$ cat src/rtl/seq_divider_pkg.sv
// Shared definitions for the sequential divider: RV32M op encodings,
// controller states and small op-decoding helpers.
package seq_divider_pkg;

  typedef enum logic [1:0] {
    DIV_OP  = 2'b00,
    DIVU_OP = 2'b01,
    REM_OP  = 2'b10,
    REMU_OP = 2'b11
  } op_e;

  typedef enum logic [1:0] {
    IDLE = 2'd0,
    CALC = 2'd1,
    FIX  = 2'd2,
    DONE = 2'd3
  } state_e;

  function automatic logic op_is_signed(input op_e op);
    return (op == DIV_OP) || (op == REM_OP);
  endfunction

  function automatic logic op_is_rem(input op_e op);
    return (op == REM_OP) || (op == REMU_OP);
  endfunction

endpackage

$ cat src/rtl/seq_divider_if.sv
// Request/response bundle between the reservation station and the divider.
interface seq_divider_if
  import seq_divider_pkg::*;
#(
  parameter int WIDTH     = 32,
  parameter int TAG_WIDTH = 4
);
  logic                 flush;
  logic                 start;
  op_e                  op;
  logic [WIDTH-1:0]     dividend;
  logic [WIDTH-1:0]     divisor;
  logic [TAG_WIDTH-1:0] tag_in;
  logic                 busy;
  logic                 valid;
  logic [WIDTH-1:0]     result;
  logic [TAG_WIDTH-1:0] tag_out;

  modport master (
    output flush, start, op, dividend, divisor, tag_in,
    input  busy, valid, result, tag_out
  );

  modport slave (
    input  flush, start, op, dividend, divisor, tag_in,
    output busy, valid, result, tag_out
  );
endinterface

$ cat src/rtl/seq_divider_div_step.sv
// One restoring-division iteration: shift the next dividend bit into the
// partial remainder, trial-subtract the divisor, keep the difference when it
// does not borrow.
module seq_divider_div_step #(
  parameter int WIDTH = 32
) (
  input  logic [WIDTH-1:0] r,
  input  logic             q_msb,
  input  logic [WIDTH-1:0] d,
  output logic [WIDTH-1:0] r_next,
  output logic             q_bit
);
  // The shifted remainder keeps R's old MSB so full-range unsigned divisors
  // work; since R < D the difference fits and diff[WIDTH] is the borrow.
  logic [WIDTH:0] shifted;
  logic [WIDTH:0] diff;

  assign shifted = {r, q_msb};
  assign diff    = shifted - {1'b0, d};
  assign q_bit   = ~diff[WIDTH];
  assign r_next  = diff[WIDTH] ? shifted[WIDTH-1:0] : diff[WIDTH-1:0];
endmodule

$ cat src/rtl/seq_divider.sv
// Iterative radix-2 restoring divider for RV32M DIV/DIVU/REM/REMU with a
// start/busy handshake, tag passthrough and flush support.
module seq_divider
  import seq_divider_pkg::*;
#(
  parameter int WIDTH     = 32,
  parameter int TAG_WIDTH = 4
) (
  input logic          clk,
  input logic          rst_n,
  seq_divider_if.slave bus
);
  localparam int               CNT_W    = $clog2(WIDTH);
  localparam logic [WIDTH-1:0] ALL_ONES = '1;
  localparam logic [WIDTH-1:0] MIN_NEG  = {1'b1, {(WIDTH-1){1'b0}}};

  function automatic logic [WIDTH-1:0] negate(input logic [WIDTH-1:0] x);
    return ~x + WIDTH'(1);
  endfunction

  state_e               state, next_state;
  logic [CNT_W-1:0]     cnt;
  logic [WIDTH-1:0]     rem_r, quo, den, res_q;
  op_e                  op_q;
  logic [TAG_WIDTH-1:0] tag_q;
  logic                 q_neg, r_neg;
  logic [WIDTH-1:0]     step_r;
  logic                 step_q;

  logic accept, in_signed, in_rem, div_zero, overflow;

  assign accept    = (state == IDLE) && bus.start && !bus.flush;
  assign in_signed = op_is_signed(bus.op);
  assign in_rem    = op_is_rem(bus.op);
  assign div_zero  = (bus.divisor == '0);
  assign overflow  = in_signed && (bus.dividend == MIN_NEG) && (bus.divisor == ALL_ONES);

  seq_divider_div_step #(.WIDTH(WIDTH)) u_step (
    .r      (rem_r),
    .q_msb  (quo[WIDTH-1]),
    .d      (den),
    .r_next (step_r),
    .q_bit  (step_q)
  );

  // Controller state register.
  // NOTE: clocked state uses non-blocking assignments so every flop samples
  // pre-edge values regardless of process ordering.
  always_ff @(posedge clk or negedge rst_n) begin
    if (!rst_n) state <= IDLE;
    else        state <= next_state;
  end

  // Next-state logic; flush overrides everything.
  // NOTE: next_state is defaulted before the case so no path leaves it
  // unassigned, which would otherwise infer a latch.
  always_comb begin
    next_state = state;
    case (state)
      IDLE: if (accept) next_state = (div_zero || overflow) ? DONE : CALC;
      CALC: if (cnt == '0) next_state = FIX;
      FIX:  next_state = DONE;
      DONE: next_state = IDLE;
      default: next_state = IDLE;
    endcase
    if (bus.flush) next_state = IDLE;
  end

  // Operand capture, iteration and sign fix-up.
  // NOTE: these are a handful of ordinary flops, not a memory array, so they
  // all get a reset value; it keeps reset behaviour fully deterministic.
  always_ff @(posedge clk or negedge rst_n) begin
    if (!rst_n) begin
      cnt   <= '0;
      rem_r <= '0;
      quo   <= '0;
      den   <= '0;
      res_q <= '0;
      op_q  <= DIV_OP;
      tag_q <= '0;
      q_neg <= 1'b0;
      r_neg <= 1'b0;
    end else if (bus.flush) begin
      cnt <= '0;
    end else begin
      case (state)
        IDLE: if (accept) begin
          op_q  <= bus.op;
          tag_q <= bus.tag_in;
          q_neg <= in_signed & (bus.dividend[WIDTH-1] ^ bus.divisor[WIDTH-1]);
          r_neg <= in_signed & bus.dividend[WIDTH-1];
          rem_r <= '0;
          quo   <= (in_signed && bus.dividend[WIDTH-1]) ? negate(bus.dividend) : bus.dividend;
          den   <= (in_signed && bus.divisor[WIDTH-1])  ? negate(bus.divisor)  : bus.divisor;
          cnt   <= CNT_W'(WIDTH-1);
          if (div_zero)      res_q <= in_rem ? bus.dividend : ALL_ONES;
          else if (overflow) res_q <= in_rem ? '0 : bus.dividend;
        end
        CALC: begin
          rem_r <= step_r;
          quo   <= {quo[WIDTH-2:0], step_q};
          cnt   <= cnt - CNT_W'(1);
        end
        FIX: begin
          if (op_is_rem(op_q)) res_q <= r_neg ? negate(rem_r) : rem_r;
          else                 res_q <= q_neg ? negate(quo) : quo;
        end
        default: ;
      endcase
    end
  end

  // Registered outputs: busy tracks the upcoming state, valid pulses once
  // after DONE and result/tag_out hold until the next completion.
  always_ff @(posedge clk or negedge rst_n) begin
    if (!rst_n) begin
      bus.busy    <= 1'b0;
      bus.valid   <= 1'b0;
      bus.result  <= '0;
      bus.tag_out <= '0;
    end else begin
      bus.busy  <= (next_state != IDLE);
      bus.valid <= (state == DONE) && !bus.flush;
      if ((state == DONE) && !bus.flush) begin
        bus.result  <= res_q;
        bus.tag_out <= tag_q;
      end
    end
  end
endmodule

$ cat src/flat_wrapper.sv
// flat-port wrapper written by rule: the top's interface ports become plain ports
module seq_divider_flat import seq_divider_pkg::*;
#(
  parameter int WIDTH     = 32,
  parameter int TAG_WIDTH = 4
)
  (clk, rst_n, bus_flush, bus_start, bus_op, bus_dividend, bus_divisor, bus_tag_in, bus_busy, bus_valid, bus_result, bus_tag_out);
  seq_divider_if #(.WIDTH(WIDTH), .TAG_WIDTH(TAG_WIDTH)) bus_i ();
  input logic clk;
  input logic rst_n;
  input wire logic [$bits(bus_i.flush)-1:0] bus_flush;
  input wire logic [$bits(bus_i.start)-1:0] bus_start;
  input wire logic [$bits(bus_i.op)-1:0] bus_op;
  input wire logic [$bits(bus_i.dividend)-1:0] bus_dividend;
  input wire logic [$bits(bus_i.divisor)-1:0] bus_divisor;
  input wire logic [$bits(bus_i.tag_in)-1:0] bus_tag_in;
  output wire logic [$bits(bus_i.busy)-1:0] bus_busy;
  output wire logic [$bits(bus_i.valid)-1:0] bus_valid;
  output wire logic [$bits(bus_i.result)-1:0] bus_result;
  output wire logic [$bits(bus_i.tag_out)-1:0] bus_tag_out;
  assign bus_i.flush = bus_flush;
  assign bus_i.start = bus_start;
  assign bus_i.op = bus_op;
  assign bus_i.dividend = bus_dividend;
  assign bus_i.divisor = bus_divisor;
  assign bus_i.tag_in = bus_tag_in;
  assign bus_busy = bus_i.busy;
  assign bus_valid = bus_i.valid;
  assign bus_result = bus_i.result;
  assign bus_tag_out = bus_i.tag_out;
  seq_divider #(.WIDTH(WIDTH), .TAG_WIDTH(TAG_WIDTH)) u_core (.clk(clk), .rst_n(rst_n), .bus(bus_i));
endmodule
$ cat config.mk
export PLATFORM = asap7
export DESIGN_NAME = seq_divider_flat
export DESIGN_NICKNAME = d
export VERILOG_FILES = /design/src/rtl/seq_divider_pkg.sv /design/src/rtl/seq_divider_if.sv /design/src/rtl/seq_divider_div_step.sv /design/src/rtl/seq_divider.sv /design/src/flat_wrapper.sv
export SDC_FILE = /design/constraint.sdc
export NUM_CORES = 1
export LEC_CHECK = 0
export BUFFER_PORTS_ARGS = -buffer_cell BUFx2_ASAP7_75t_R
export CAP_MARGIN = 30
export CORE_MARGIN = 1
export CORE_UTILIZATION = 50
export CORNER = TC
export CTS_CLUSTER_SIZE = 40
export DETAILED_ROUTE_END_ITERATION = 7
export PLACE_DENSITY = 0.73
export SYNTH_ARGS = -nofsm -noshare
export SYNTH_HDL_FRONTEND = slang
export SYNTH_SLANG_ARGS = --single-unit
$ cat constraint.sdc
# times in ps, capacitances in fF
create_clock -name clk -period 475 [get_ports clk]
set_input_delay 23.75 -clock clk [delete_from_list [all_inputs] [get_ports clk]]
set_output_delay 23.75 -clock clk [all_outputs]
set_load 0.5 [all_outputs]
==> results.md, run 1 <==
- Status: completed
- Drt total wl: 5.19 mm
- Gate count of the mapped netlist: roughly 1,700
- Num Clock Sinks: 180
- Drc violations: 0
- Pre-CTS setup slack: between 1.5 and 2 ps
- Reg area: roughly 68 µm²
- Hpwl dp: approximately 3.9 mm
- Max Fanout on Critical Path: 7
- Top cells by area, synth: DFFASRHQNx1 32%, XNOR2x2 11%, AO21x1 6.7%, OA21x2 6.7%, NAND2x1 5.5%
- Slowest CP cell: DFFASRHQNx1
- Die height: approximately 23 µm
- Core ar.: roughly 430 µm²
- Leakage: between 0.15 and 0.2 µW
- Io pins: between 100 and 150
- Max_cap viols: 0
- M4 WL: roughly 600 µm
- Req. time, crit path: approximately 540 ps
- PortBufs: 111
- Final setup fails: 0
- Yosys Warn Count: 1
- Yosys reg bits: 180
- GRT Total Usage: 0.121
- Global route overflow: 0
- Die area: slightly above 500 µm²
- CP bufs+invs: 3
- M2 Wirelength: 1.92 mm
- Fin crit share: 0.968
- Pwr/cell area: 12,300 nW/µm²
- Dpl cells: around 2,100
- Vias in the first global route: around 15,000
- CP arrival: roughly 530 ps
- Synth area leader: DFFASRHQNx1
- Clock Latency Late Sink: roughly 93 ps
- Clk buf depth: 2
- Max Slew Vio Count: 0
- VDD IR max: about 4300 µV
- Vias: around 17,000
- Setup crit start kind: flip-flop
- Syn_area_per_cell: between 0.1 and 0.15 µm²
- Delay-heaviest family, CP: simple AND/OR/NAND/NOR gates
- Post-route ant nets: 0
- Most frequent CP cell: INVx1
- Fill cells: roughly 2,300
- RD Place Congestion: between 0.5 and 0.6
- M3 wire length: around 2.6 mm
- Die X: 22.8 µm
- Netlist cell types: 40
- Worst-path clk slew: 19 ps
- FP Rows: 76
- FMAX: between 2000 and 2500 MHz
- DR vias/cell: between 7 and 8
- N_diodes: 0
- Final WS setup: 15.2 ps
- Clock root cell: BUFx4
- Slew headroom: 0.292
- DR WL/cell: roughly 2.3 µm
- Top cell type's share of synthesized area: 0.316
- Worst setup EP type: flip-flop
- Max incr delay on CP: 61 ps
- CTS tree: built
- Worst clock skew: a little over 9 ps
- First-pass DRT Iterations: 4
- Fin. Hold Viols: 0
- Worst path cell trace: INVx1, NAND2x1, FAx1, INVx1, MAJx2, AO211x2, AND5x1, NOR2x1, OAI21x1, AO32x1, BUFx3, OR2x2, AND4x1, OR3x1
- Sequential area share after synthesis: 0.316
- Nets: between 2,000 and 2,500
- Area of the multi-input gates: 134 µm²
- # H-tree levels: 4
- Post-Layout Cell Count: 2,209
- Pin count of the biggest net entering global routing: 91
- Area Growth Syn to Fin: 15.7%
- Worst-Margin Slew: between 200 and 250 ps
- Hold WC Path Type: input port to flip-flop
- Ratio of cells with drive above 1 in the final layout: 0.436
- CTS buffer count: 17
- 1st-iter DRT viols: around 460
- Setup TNS: 0 ps
- Synth Cell Area: 216 µm²
- Critical path class: flip-flop to flip-flop
- Period minus WS final: roughly 460 ps
- RSZ-0062 raised after global routing: no
- Starting Density: 0.508
- First-pass GRT wire length: between 7 and 8 mm
[final timing paths]
path	from	endpoint	slack [ps]	cells after the start
min reg2reg	u_core.cnt[3]	u_core.cnt[3]	56	1
max	u_core.den[0]	u_core.rem_r[20]	15	14
max reg2reg	u_core.den[0]	u_core.rem_r[20]	15	14
max in group asynchronous	rst_n	u_core.den[28]	364	6
min	bus_dividend[31]	u_core.res_q[31]	5	4
min in group asynchronous	rst_n	u_core.rem_r[8]	14	6
[Yosys cell counts]
library cell	instances
AND2x2	86
AND2x4	1
AND3x1	63
AND4x1	21
AND5x1	11
AO211x2	2
AO21x1	165
AO21x2	1
AO221x1	13
AO22x1	7
AO22x2	1
AO31x2	1
AO32x1	31
AOI211x1	5
AOI21x1	31
AOI22x1	4
BUFx2	99
BUFx3	6
BUFx6f	3
DFFASRHQNx1	180
FAx1	1
INVx1	141
MAJx2	49
NAND2x1	137
NAND3x1	3
NOR2x1	32
NOR3x1	2
OA211x2	70
OA21x2	141
OA22x2	1
OA31x2	4
OAI21x1	37
OAI22x1	2
OR2x2	24
OR3x1	80
OR4x1	11
OR5x1	7
TIEHIx1	1
XNOR2x2	142
XOR2x2	36
[power breakdown]
| part | internal, µW | total, µW | leakage [µW] | switching [µW] |
|---|---|---|---|---|
| Clock | 192 | 377 | 0.00746 | 185 |
| Sequential | 704 | 911 | 0.0311 | 206 |
| Combinational | 973 | 1780 | 0.155 | 804 |
[cell type report]
class,count,area share
Clock buffer,21,0.0165
Clock inverter,11,0.00600
Inverter,141,0.0247
Multi-Input combinational cell,1222,0.534
Sequential cell,180,0.273
Tap cell,152,0.0177
Tie cell,180,0.0315
Timing Repair Buffer,302,0.0968
[per-stage QoR]
step	instance area (µm²)	hold slack, ps	total power, µW	utilization
after global routing	250	0.0681	3170	0.588
after floorplan	224	2.59	2360	-
final	250	4.66	3060	0.588
after CTS	250	0.237	3050	0.586
after global placement	237	44.0	2640	0.557
after detailed placement	237	44.0	2660	0.557
[timing repair]
action | 4_1_cts | 5_1_grt
endpoints found under the hold margin | 103 | 7
setup endpoints to repair | 7 | 14
setup buffers | 0 | 2
resized for setup | 1 | 0
pin swaps | 0 | 2
hold buffers | 97 | 6
[logic make-up after synthesis]
kind of cell | count (synthesis) | share of synthesized area
other | 1 | 0.000202
adder cells (fa/ha/maj) | 50 | 0.0307
buffers and inverters | 249 | 0.0664
AND/OR/NAND/NOR | 478 | 0.200
XOR/XNOR | 178 | 0.132
AO/OA/AOI/OAI | 516 | 0.255
flip-flops | 180 | 0.316
[worst min-delay path, delay by kind of cell]
family / cells / cell delay, ps
AO/OA/AOI/OAI: 2 / 22
adder cells (fa/ha/maj): 1 / 35
buffers and inverters: 1 / 26
[layer usage]
layer | share of wire | global-route usage
M2 | 0.37 | 0.290
M3 | 0.49 | 0.248
M4 | 0.12 | 0.0291
M5 | 0.020 | 0.0242
M6 | 0 | 0
M7 | 0 | 0
[registers in the layout, summed over array words and instances, names as in the netlist]
register and flops:
u_core.bus.result 32, u_core.den 32, u_core.quo 32, u_core.rem_r 32, u_core.res_q 32, u_core.cnt 5, u_core.bus.tag_out 4, u_core.tag_q 4
u_core.state 2, u_core.bus.busy 1, u_core.bus.valid 1, u_core.op_q 1, u_core.q_neg 1, u_core.r_neg 1
[placed cells by master (no fill, tap or decap), drive strengths merged, types with 2 or more instances in the layout]
cell type    n
OR3         80
INV        150
XOR2        36
DFFASRHQN  180
OAI22        2
AOI21       31
AO21       166
OA21       141
OA211       70
AO211        2
AO22         8
AOI211       5
NAND3        3
OR4         11
OR5          7
AND3        63
AND4        21
OAI21       37
AOI22        4
AO221       13
AND5        11
OA31         4
NAND2      137
XNOR2      142
BUF        323
AO32        31
NOR2        32
NOR3         2
TIEHI      180
OR2         24
CKINVDC      2
AND2        87
MAJ         49
(Power assumes the default switching activity.)
==> inputs of run 2 (changes only) <==
MAX_ROUTING_LAYER = M5   (was default)
==> results.md, run 2 (synthesis results as in run 1) <==
- Hold_ws: 5.11 ps (+0.454 ps)
- Starting Density: 0.508 (unchanged)
- Req. time, crit path: 558 ps (+13 ps)
- RSZ-0062 raised after global routing: no
- Worst-path clk slew: 19 ps (about the same)
- Most frequent cells in the layout: 217 x BUFx2, 180 x DFFASRHQNx1, 180 x TIEHIx1
- Area Growth Syn to Fin: 16.1%
- Fin. Hold Viols: 0 (unchanged)
- Sw frac: 0.395 (+0.00475)
- Max Slew Vio Count: 0 (unchanged)
- Die height: 22.8 µm (unchanged)
- Most Crowded Layer GR: M2
- VDD IR max: 4540 µV (+4.6%)
- Setup crit start kind: flip-flop
- Fraction of power consumed by sequential logic: 0.298 (about the same)
- Drc violations: 0 (unchanged)
- FP Rows: 76 (unchanged)
- CP arrival: 546 ps (+16 ps)
- DR vias/cell: 7.72 (-0.91%)
- Final setup fails: 0 (unchanged)
- DR WL/cell: 2.36 µm (+0.47%)
- Commonest non-fill, non-tap cell in the layout: BUFx2
- Slew headroom: 0.270 (-0.0218)
- 1st-iter DRT viols: 363 (-22%)
- Die area: 519 µm² (unchanged)
- FMAX: 2160 MHz (-0.62%)
- Die X: 22.8 µm (unchanged)
- M2 Use GR: 0.294 (+0.00364)
- Status: completed
- N_diodes: 0 (unchanged)
- Max Fanout on Critical Path: 14 (+7)
- Max_cap viols: 0 (unchanged)
- Clock share of power: 0.119 (-0.004)
- Vias: 17,100 (-0.73%)
- Core ar.: 426 µm² (unchanged)
- GRT Total Usage: 0.159 (+0.0375)
- Setup TNS: 0 ps (unchanged)
- Post-route ant nets: 0 (unchanged)
- Clock Latency Late Sink: 92 ps (-2 ps)
- First-pass DRT Iterations: 4 (unchanged)
- Nets: 2,123 (+0.19%)
- CTS tree: built
- Worst setup EP type: flip-flop
- Comb pwr share: 0.583 (+0.003)
- Io pins: 112 (unchanged)
- CTS buffer count: 17 (unchanged)
- Clk buf depth: 2 (unchanged)
- M4 usage: 0.0214 (-0.00778)
- Pwr/cell area: 12,200 nW/µm² (-0.65%)
- Period minus WS final: 463 ps (+2.86 ps)
- M3 usage: 0.252 (+0.00389)
- Core Util, Final: 0.590 (+0.00206)
- Global route overflow: 0 (unchanged)
- P_sw: 1210 µW (+0.91%)
- Pin count of the biggest net entering global routing: 92 (+1.1%)
- Worst-Margin Slew: 234 ps (+6.97 ps)
- P_int: 1850 µW (-1.1%)
- Num Clock Sinks: 180 (unchanged)
- # H-tree levels: 4 (unchanged)
- Clock root cell: BUFx4
- PortBufs: 111 (unchanged)
- Ratio of cells with drive above 1 in the final layout: 0.437 (+0.00110)
- Hold WC Path Type: input port to flip-flop
- Worst clock skew: 7.03 ps (-2.29 ps)
- Vias in the first global route: 15,200 (-0.65%)
- Leakage: 0.194 µW (about the same)
- First-pass GRT wire length: 7.99 mm (+0.47%)
- RD Place Congestion: 0.656 (+10%)
- Fin crit share: 0.974 (+0.00601)
- Drt total wl: 5.22 mm (+0.66%)
- Hpwl dp: 3.92 mm (+0.49%)
- Critical path class: flip-flop to flip-flop
run 2: cell count changes in the layout (fill, tap and decap cells not counted):
| cell | before | now |
|---|---|---|
| INVx6 | 2 | 0 |
| BUFx2 | 213 | 217 |
| BUFx8 | 2 | 1 |
| CKINVDCx6p67 | 0 | 1 |
| BUFx10 | 19 | 17 |
| INVx4 | 4 | 5 |
| CKINVDCx5p33 | 2 | 5 |
run 2: cell type report:
class	count	area [µm²]
Clock buffer	18	3.54
Clock inverter	14	2.67
Fill cell	2255	175
Inverter	141	6.18
Multi-Input combinational cell	1222	134
Sequential cell	180	68.2
Tap cell	152	4.43
Tie cell	180	7.87
Timing Repair Buffer	306	24.5
run 2: stage by stage:
| step | total power (µW) | setup WS [ps] | area, µm² | std cells |
|---|---|---|---|---|
| after floorplan | 2360 | 0.411 | 224 | 1831 |
| after global placement | 2640 | 4.68 | 237 | 2072 |
| after detailed placement | 2660 | -1.84 | 237 | 2072 |
| after CTS | 3040 | 1.71 | 250 | 2204 |
| after global routing | 3160 | 0.852 | 251 | 2213 |
| final | 3060 | 12.4 | 251 | 2213 |
run 2: critical path: stages (launching register included):
cell and delay (ps):
DFFASRHQNx1 61, INVx1 16, NAND2x1 19, FAx1 24, INVx1 16, MAJx2 28, AO211x2 29, AND5x1 47
NOR2x1 20, OA21x2 26, AO221x2 44, BUFx6f 28, OR3x1 32, OA211x2 38, AO21x1 23
run 2: final timing paths:
kind | to | depth (start not counted) | startpoint | slack (ps)
max | u_core.quo[0] | 14 | u_core.den[0] | 12
min | u_core.den[8] | 5 | bus_divisor[8] | 5
max reg2reg | u_core.quo[0] | 14 | u_core.den[0] | 12
min reg2reg | u_core.cnt[3] | 1 | u_core.cnt[3] | 56
max in group asynchronous | u_core.den[28] | 5 | rst_n | 381
min in group asynchronous | u_core.quo[16] | 5 | rst_n | 10
run 2: per-layer routing:
metal / vias to the layer above / routed length (µm)
M4: 88 / 571
M6: 0 / 0
M2: 9503 / 1950
M7: - / 0
M5: 0 / 112
M1: 6343 / -
M3: 1145 / 2590
run 2: power by group through the flow:
stage | Clock (µW) | Sequential (µW) | Combinational, µW
final | 365 | 910 | 1780
after global placement | 0 | 917 | 1730
after detailed placement | 0 | 919 | 1740
after global routing | 382 | 924 | 1850
after CTS | 367 | 909 | 1770
after floorplan | 0 | 884 | 1480
run 2: timing repair:
action	in CTS	in global routing
hold buffers	100	7
gates resized for setup	1	0
setup buffers	0	2
endpoints found under the setup margin	12	14
pin swaps	0	2
hold endpoints to repair	103	7
==> inputs of run 3 (changes only) <==
CELL_PAD_IN_SITES_DETAIL_PLACEMENT = 1   (was default)
CELL_PAD_IN_SITES_GLOBAL_PLACEMENT = 1   (was default)
CORE_UTILIZATION = 45   (was 50)
PLACE_DENSITY = 0.81   (was 0.73)
==> results.md, run 3 (synthesis results as in run 1) <==
- Max incr delay on CP: 59 ps (-2 ps)
- Area Growth Syn to Fin: 15.7%
- DP Area: 237 µm² (about the same)
- Ratio of cells with drive above 1 in the final layout: 0.425 (-0.0119)
- Clock Latency Late Sink: 85 ps (-7 ps)
- Die area: 572 µm² (+10%)
- Clock root cell: BUFx8
- Worst-Margin Slew: 229 ps (-4.53 ps)
- Vias in the first global route: 15,900 (+4.8%)
- Pre-CTS setup slack: -0.273 ps (+1.57 ps)
- Setup TNS: 0 ps (unchanged)
- Worst-path clk slew: 18 ps (about the same)
- Starting Density: 0.457 (-0.0504)
- DR WL/cell: 2.62 µm (+11%)
- Hold_ws: 2.32 ps (-2.79 ps)
- Final WS setup: 14.6 ps (+2.26 ps)
- Slowest CP cell: DFFASRHQNx1
- CTS buffer count: 17 (unchanged)
- Worst clock skew: 10.1 ps (+3.03 ps)
- Max Fanout on Critical Path: 8 (-6)
- # H-tree levels: 4 (unchanged)
- Area of the multi-input gates: 134 µm² (+0.14%)
- Drt total wl: 5.71 mm (+9.2%)
- Io pins: 112 (unchanged)
- Critical path class: flip-flop to flip-flop
- GRT Total Usage: 0.157 (-0.00167)
- Final setup fails: 0 (unchanged)
- RSZ-0062 raised after global routing: no
- Leakage: 0.194 µW (about the same)
- Die X: 23.9 µm (+4.9%)
- Cell area after layout: 250 µm² (-0.35%)
- Most frequent cells in the layout: 180 x DFFASRHQNx1, 180 x TIEHIx1, 171 x BUFx2
- Reg area: 68.2 µm² (unchanged)
- 1st-iter DRT viols: 372 (+2.5%)
- First-pass GRT wire length: 8.68 mm (+8.6%)
- Vias: 17,000 (-0.74%)
- CP arrival: 519 ps (-27 ps)
- FMAX: 2170 MHz (+0.49%)
- Pwr/cell area: 12,800 nW/µm² (+5.2%)
- Hold WC Path Type: input port to flip-flop
- Pin count of the biggest net entering global routing: 94 (+2.2%)
- Worst path cell trace: INVx1, NAND2x1, FAx1, INVx1, MAJx2, AO211x2, AND5x2, NOR2x1, OA21x2, AO221x2, BUFx6f, OA21x2, XNOR2x2, AO32x1
- Post-route ant nets: 0 (unchanged)
- PortBufs: 111 (unchanged)
- Slew headroom: 0.284 (+0.0142)
- Core ar.: 472 µm² (+11%)
- Status: completed
- FP Rows: 80 (+5.3%)
- Max Slew Vio Count: 0 (unchanged)
- RD Place Congestion: 0.656 (about the same)
- Fin. Hold Viols: 0 (unchanged)
- Req. time, crit path: 533 ps (-25 ps)
- Drc violations: 0 (unchanged)
- CTS tree: built
- Fin crit share: 0.969 (-0.00475)
- Max_cap viols: 0 (unchanged)
- Die height: 23.9 µm (+4.9%)
- VDD IR max: 7810 µV (+72%)
- Nets: 2,077 (-2.2%)
- Final Power: 3200 µW (+4.8%)
- Fill cells: 3,372 (+50%)
- DR vias/cell: 7.79 (+1.0%)
- Num Clock Sinks: 180 (unchanged)
- Clk buf depth: 2 (unchanged)
- CP bufs+invs: 3 (unchanged)
- Period minus WS final: 460 ps (-2.26 ps)
- Hpwl dp: 4.31 mm (+10%)
- N_diodes: 0 (unchanged)
- Global route overflow: 0 (unchanged)
- First-pass DRT Iterations: 4 (unchanged)
- Setup crit start kind: flip-flop
- Delay-heaviest family, CP: compound AO/OA/AOI/OAI gates
- Worst setup EP type: flip-flop
[run 3: cell types whose count changed in the layout (fill, tap and decap cells not counted), moves of 4 or more]
cell     previous run  this run
BUFx16f             0        16
INVx8               0         4
BUFx2             217       171
INVx4               5         1
BUFx10             17         1
[run 3: layout make-up]
class / count / area share
Multi-Input combinational cell: 1222 / 0.535
Sequential cell: 180 / 0.273
Timing Repair Buffer: 260 / 0.0835
Tie cell: 180 / 0.0315
Inverter: 141 / 0.0247
Clock buffer: 18 / 0.0220
Tap cell: 160 / 0.0187
Clock inverter: 14 / 0.0120
[run 3: metrics by stage]
stage,util,instances
after CTS,0.528,2172
after floorplan,-,1831
after global routing,0.529,2175
after detailed placement,0.501,2079
final,0.529,2175
after global placement,0.501,2079
[run 3: timing repair]
action	in CTS	in global routing
setup buffers	0	2
hold endpoints to repair	88	0
endpoints found under the setup margin	13	13
hold buffers	61	0
pin swaps	0	4
gates cloned	0	1
resized for setup	2	3
[run 3: worst paths after layout]
kind | slack, ps | to | cells past startpoint | startpoint
hold reg to reg | 58 | u_core.cnt[3] | 1 | u_core.cnt[3]
setup reg to reg | 15 | u_core.rem_r[8] | 14 | u_core.den[0]
setup / recovery | 15 | u_core.rem_r[8] | 14 | u_core.den[0]
max in group asynchronous | 389 | u_core.rem_r[28] | 4 | rst_n
min in group asynchronous | 12 | u_core.tag_q[2] | 4 | rst_n
hold / removal | 2 | u_core.quo[29] | 4 | bus_dividend[29]
[run 3: per-layer routing]
metal	wire length [µm]	track usage	vias up
M5	119	0.0240	0
M2	2170	0.286	9627
M4	551	0.0220	72
M7	0	-	-
M6	0	-	0
M3	2870	0.254	1003
M1	-	-	6251
[run 3: worst register-to-register path, stage by stage, from the launching register on]
cell and delay [ps]:
DFFASRHQNx1 59, INVx1 16, NAND2x1 17, FAx1 24, INVx1 17, MAJx2 29, AO211x2 32, AND5x2 44
NOR2x1 18, OA21x2 27, AO221x2 47, BUFx6f 28, OA21x2 27, XNOR2x2 28, AO32x1 25
[run 3: power by group]
group	internal [µW]	total (µW)	switching (µW)
Sequential	705	921	216
Combinational	966	1780	816
Clock	271	500	229
